[src/rtl/fourinput_tsm_share_combiner.sv]
// Two-beat share combiner for the four-input HO-TSM1 monomial generator.
// Optional output refresh: define TSM_OUTPUT_REFRESH_EN.
module fourinput_tsm_share_combiner #(
    parameter logic [15:0] ANF_COEFF = 16'h0000
) (
    input  logic        clk,
    input  logic        rst,
    input  logic [15:1] mono_share1,
    input  logic [15:1] mono_share2,
    input  logic        in_valid,
    output logic        in_ready,
    output logic        phase_sel,
    input  logic        rand_out,
    output logic        out_share1,
    output logic        out_share2,
    output logic        out_valid,
    input  logic        out_ready
);

    typedef enum logic [2:0] {
        CAP0 = 3'd0,
        SUM0 = 3'd1,
        CAP1 = 3'd2,
        SUM1 = 3'd3,
        OUT  = 3'd4
    } state_t;

    state_t      state_q;
    state_t      state_d;
    logic        phase_q;
    logic        phase_d;
    logic [15:1] m1_q;
    logic [15:1] m2_q;
    logic        acc1_q;
    logic        acc2_q;
    logic        sel1;
    logic        sel2;
    logic        capture;
    logic        rnd;

`ifdef TSM_OUTPUT_REFRESH_EN
    assign rnd = rand_out;
`else
    logic unused_rand;
    assign unused_rand = rand_out;
    assign rnd = 1'b0;
`endif

    // Separate trees per share so the two halves never meet before the output.
    assign sel1 = ^(m1_q & ANF_COEFF[15:1]);
    assign sel2 = ^(m2_q & ANF_COEFF[15:1]);

    assign in_ready   = (state_q == CAP0) || (state_q == CAP1);
    assign out_valid  = (state_q == OUT);
    assign capture    = in_ready && in_valid;
    assign phase_sel  = phase_q;
    assign out_share1 = acc1_q;
    assign out_share2 = acc2_q;

    always_comb begin
        state_d = state_q;
        unique case (state_q)
            CAP0: if (in_valid) state_d = SUM0;
            SUM0: state_d = CAP1;
            CAP1: if (in_valid) state_d = SUM1;
            SUM1: state_d = OUT;
            OUT:  if (out_ready) state_d = CAP0;
            default: state_d = CAP0;
        endcase
        phase_d = (state_d == CAP1) || (state_d == SUM1) ||
                  (state_d == OUT);
    end

    always_ff @(posedge clk) begin
        if (rst) begin
            state_q <= CAP0;
            phase_q <= 1'b0;
            m1_q    <= '0;
            m2_q    <= '0;
            acc1_q  <= 1'b0;
            acc2_q  <= 1'b0;
        end else begin
            state_q <= state_d;
            phase_q <= phase_d;
            if (capture) begin
                m1_q <= mono_share1;
                m2_q <= mono_share2;
            end
            if (state_q == SUM0) begin
                acc1_q <= sel1;
                acc2_q <= sel2;
            end else if (state_q == SUM1) begin
                acc1_q <= acc1_q ^ sel1 ^ ANF_COEFF[0] ^ rnd;
                acc2_q <= acc2_q ^ sel2 ^ rnd;
            end
        end
    end

endmodule

[config.mk]
export PLATFORM = ihp-sg13g2
export DESIGN_NAME = fourinput_tsm_share_combiner
export DESIGN_NICKNAME = d
export VERILOG_FILES = /design/src/rtl/fourinput_tsm_share_combiner.sv
export SDC_FILE = /design/constraint.sdc
export NUM_CORES = 1
export LEC_CHECK = 0
export ABC_AREA = 0
export BUFFER_PORTS_ARGS = -buffer_cell sg13g2_buf_1
export CAP_MARGIN = 15
export CORE_AREA = 18 18 81 84
export CTS_CLUSTER_SIZE = 7
export DETAILED_ROUTE_END_ITERATION = 8
export DIE_AREA = 0 0 99 102
export SKIP_CTS_REPAIR_TIMING = 1
export SYNTH_ARGS = -nofsm -noshare
export SYNTH_HDL_FRONTEND = slang
export SYNTH_SLANG_ARGS = --single-unit
[constraint.sdc]
create_clock -name clk -period 0.8 [get_ports clk]
set_input_delay 0 -clock clk [delete_from_list [all_inputs] [get_ports clk]]
set_output_delay 0 -clock clk [all_outputs]
set_load 0.005 [all_outputs]
==> impl_metrics.tcl <==
set metrics [dict create \
    leakage_nw 222 \
    root_buffer "buf_2" \
    layoutNonFillerInstCount 31 \
    finalSetupTns_ns 0 \
    dieWidth_um 99 \
    hold_depth 3 \
    fp.dieH_um 102 \
    grt_pass1_vias 147 \
    fin_ws_ns 0.150 \
    dp.cells 28 \
    ys_warn_count 1 \
    yosysTopAreaCell "dfrbpq_1" \
    viasPerCell 4.68 \
    mostFrequentLayoutCells "buf_1 (6), dfrbpq_1 (4), tiehi (4)" \
    rr_endpoint "state_q[2]" \
    syn_to_final_growth_pct 24.6 \
    worst-path-max-fanout 5 \
    cp_cell_sequence "nor2_2 > nand3b_1 > a21oi_1" \
    wl_per_cell_um 20.8 \
    core_area_um2 4010 \
    synthCells 20 \
    grt_remaining_overflow 0 \
    reg2reg_depth 3 \
    clkTransAtPathRegs_ns 0.03 \
    clockBufferDepth 2 \
    area.sequential_um2 196 \
    fin_area_um2 432 \
    combPwrFrac_pct 7.0 \
    min_to "state_q[0]" \
    reg2reg_from "state_q[0]" \
    slowest_stage "dfrbpq_1" \
    worstSetupPathType "reg -> reg" \
    grt_max_degree 8 \
    placed_area_um2 405 \
    synth_area_um2 347 \
    antennaDiodeCount 0 \
    routed_wl_um 644 \
    rows 17 \
    fin_skew_ns 0.00110 \
    synth_area_leaders "dfrbpq_1 (57%), nand3b_1 (7.3%), a21oi_1 (5.2%), buf_1 (4.2%), xnor2_1 (4.2%)" \
    power_density_nw_per_um2 1030 \
    maxSlewViolCount 0 \
    synth_cell_types 14 \
    slowest_delay_ns 0.22 \
    mostFrequentLayoutCell "buf_1" \
    postSynthAreaPerCell_um2 17.3 \
    drt_iter0_markers 17 \
    max-slew-margin-rel_pct 95.0 \
    io-pin-count 40 \
    fillCellCount 308 \
    switching_power_mw 0.0693 \
    final_layout_size_suffix_gt1_share_pct 16.1 \
    clkSinkCount 4 \
    r2r_slack_ns 0.15 \
    synth_top_cell_area_share_pct 56.5 \
    totalPowerFinal_mw 0.443 \
    portBuffers 6 \
    tritoncts "done" \
    critPathBufInv 0 \
    first_pass_iters 2 \
    die-area_um2 10100 \
    drcViolationCount 0 \
    tap_cells 0 \
    antenna_found_initial 0 \
    hold_viol 0 \
    setup_violations 0 \
    via_count 145 \
    switching_share_pct 15.6 \
    drv_fanout 0 \
    ant_nets 0 \
    finalCriticalPeriod_ns 0.650 \
    cp.required_ns 0.81 \
    status "finished, final reports clean" \
    grt_usage_pct 1.05 \
    period_share_pct 81.2 \
    fin_nets 68 \
    drv_cap 0 \
    multi_input_area_um2 116 \
    worstPathArrival_ns 0.66 \
    hp-start "in_valid" \
    seq_area_frac_synth_pct 56.5 \
    p_seq_share_pct 65.8 \
    vdd_drop_max_mv 1.33 \
    fmax_mhz 1540 \
    grt_first_pass_wirelength_um 1010 \
    clock_latency_ns 0.13 \
    power_frac_clock_pct 27.2 \
    grt_setup_unrepaired "false" \
    dpl_worst_slack_ns 0.158 \
    cts_buffers 3 \
    end_kind "flop" \
    worst_pin_slew_ns 0.125 \
    cts_max_level 1 \
    crit_family "simple AND/OR/NAND/NOR gates" \
    hp-class "in -> reg" \
    internal_power_mw 0.374 \
    initial_core_util_pct 8.64 \
    gp_congestion 0.470 \
    worstSetupStartpointType "flop" \
    ys_ff_latch 4 \
]
-- worst min-delay path, cell delays in order --
cell and delay [ns]:
buf_1 0.05, inv_1 0.03, nor4_1 0.03
-- per-layer routing --
| layer | wire (um) | share of wire, % | track usage [%] |
|---|---|---|---|
| Metal2 | 235 | 36 | 1.74 |
| Metal3 | 409 | 64 | 2.38 |
| Metal4 | 0 | 0 | 0 |
| Metal5 | 0 | 0 | 0 |
-- per-stage QoR --
| stage | utilization, % | hold slack (ns) |
|---|---|---|
| floorplan | - | 0.0527 |
| global placement | 10.1 | 0.154 |
| detailed placement | 10.1 | 0.152 |
| CTS | 10.8 | 0.00841 |
| global route | 10.8 | 0.0158 |
| finish | 10.8 | 0.0136 |
-- area by class of cell --
type	instances	area share (%)
flip-flops and latches	4	45.4
multi-input cells	11	26.9
repair buffers	6	10.1
tie cells	6	10.1
clock buffers	3	6.30
inverters	1	1.26
-- flip-flops by register name (all words and copies together), names as in the netlist --
register	cells
state_q	3
phase_sel	1
-- cells by family after synthesis --
| logic type | share of synthesized area [%] |
|---|---|
| simple gates | 24.1 |
| flops | 56.5 |
| buf+inv | 5.76 |
| compound gates | 5.24 |
| other cells | 4.19 |
| xor+xnor | 4.19 |
-- synthesized netlist by cell type --
master    count
tielo         1
nor2_1        1
nor2_2        1
inv_1         1
nor4_1        1
or2_2         1
xnor2_1       1
nand3b_1      2
dfrbpq_1      4
buf_1         2
a21oi_1       2
and2_1        1
tiehi         1
nor3_1        1
-- power by group through the flow --
| stage | clock, mW | combinational (mW) | sequential (mW) |
|---|---|---|---|
| 3_5_place_dp | 0 | 0.0299 | 0.294 |
| 3_3_place_gp | 0 | 0.0288 | 0.294 |
| 5_1_grt | 0.141 | 0.0359 | 0.292 |
| 2_1_floorplan | 0 | 0.0205 | 0.293 |
| 6_report | 0.121 | 0.0309 | 0.292 |
| 4_1_cts | 0.126 | 0.0305 | 0.292 |
-- worst max-delay path by stage --
stage	depth (start not counted)	slack, ns	to	from
2_1_floorplan	3	0.23	phase_sel	state_q[0]
3_3_place_gp	3	0.20	state_q[2]	state_q[0]
3_5_place_dp	3	0.16	state_q[2]	state_q[0]
4_1_cts	3	0.15	state_q[2]	state_q[0]
5_1_grt	3	0.09	phase_sel	state_q[0]
6_report	3	0.15	state_q[2]	state_q[0]
(Power assumes the default switching activity.)
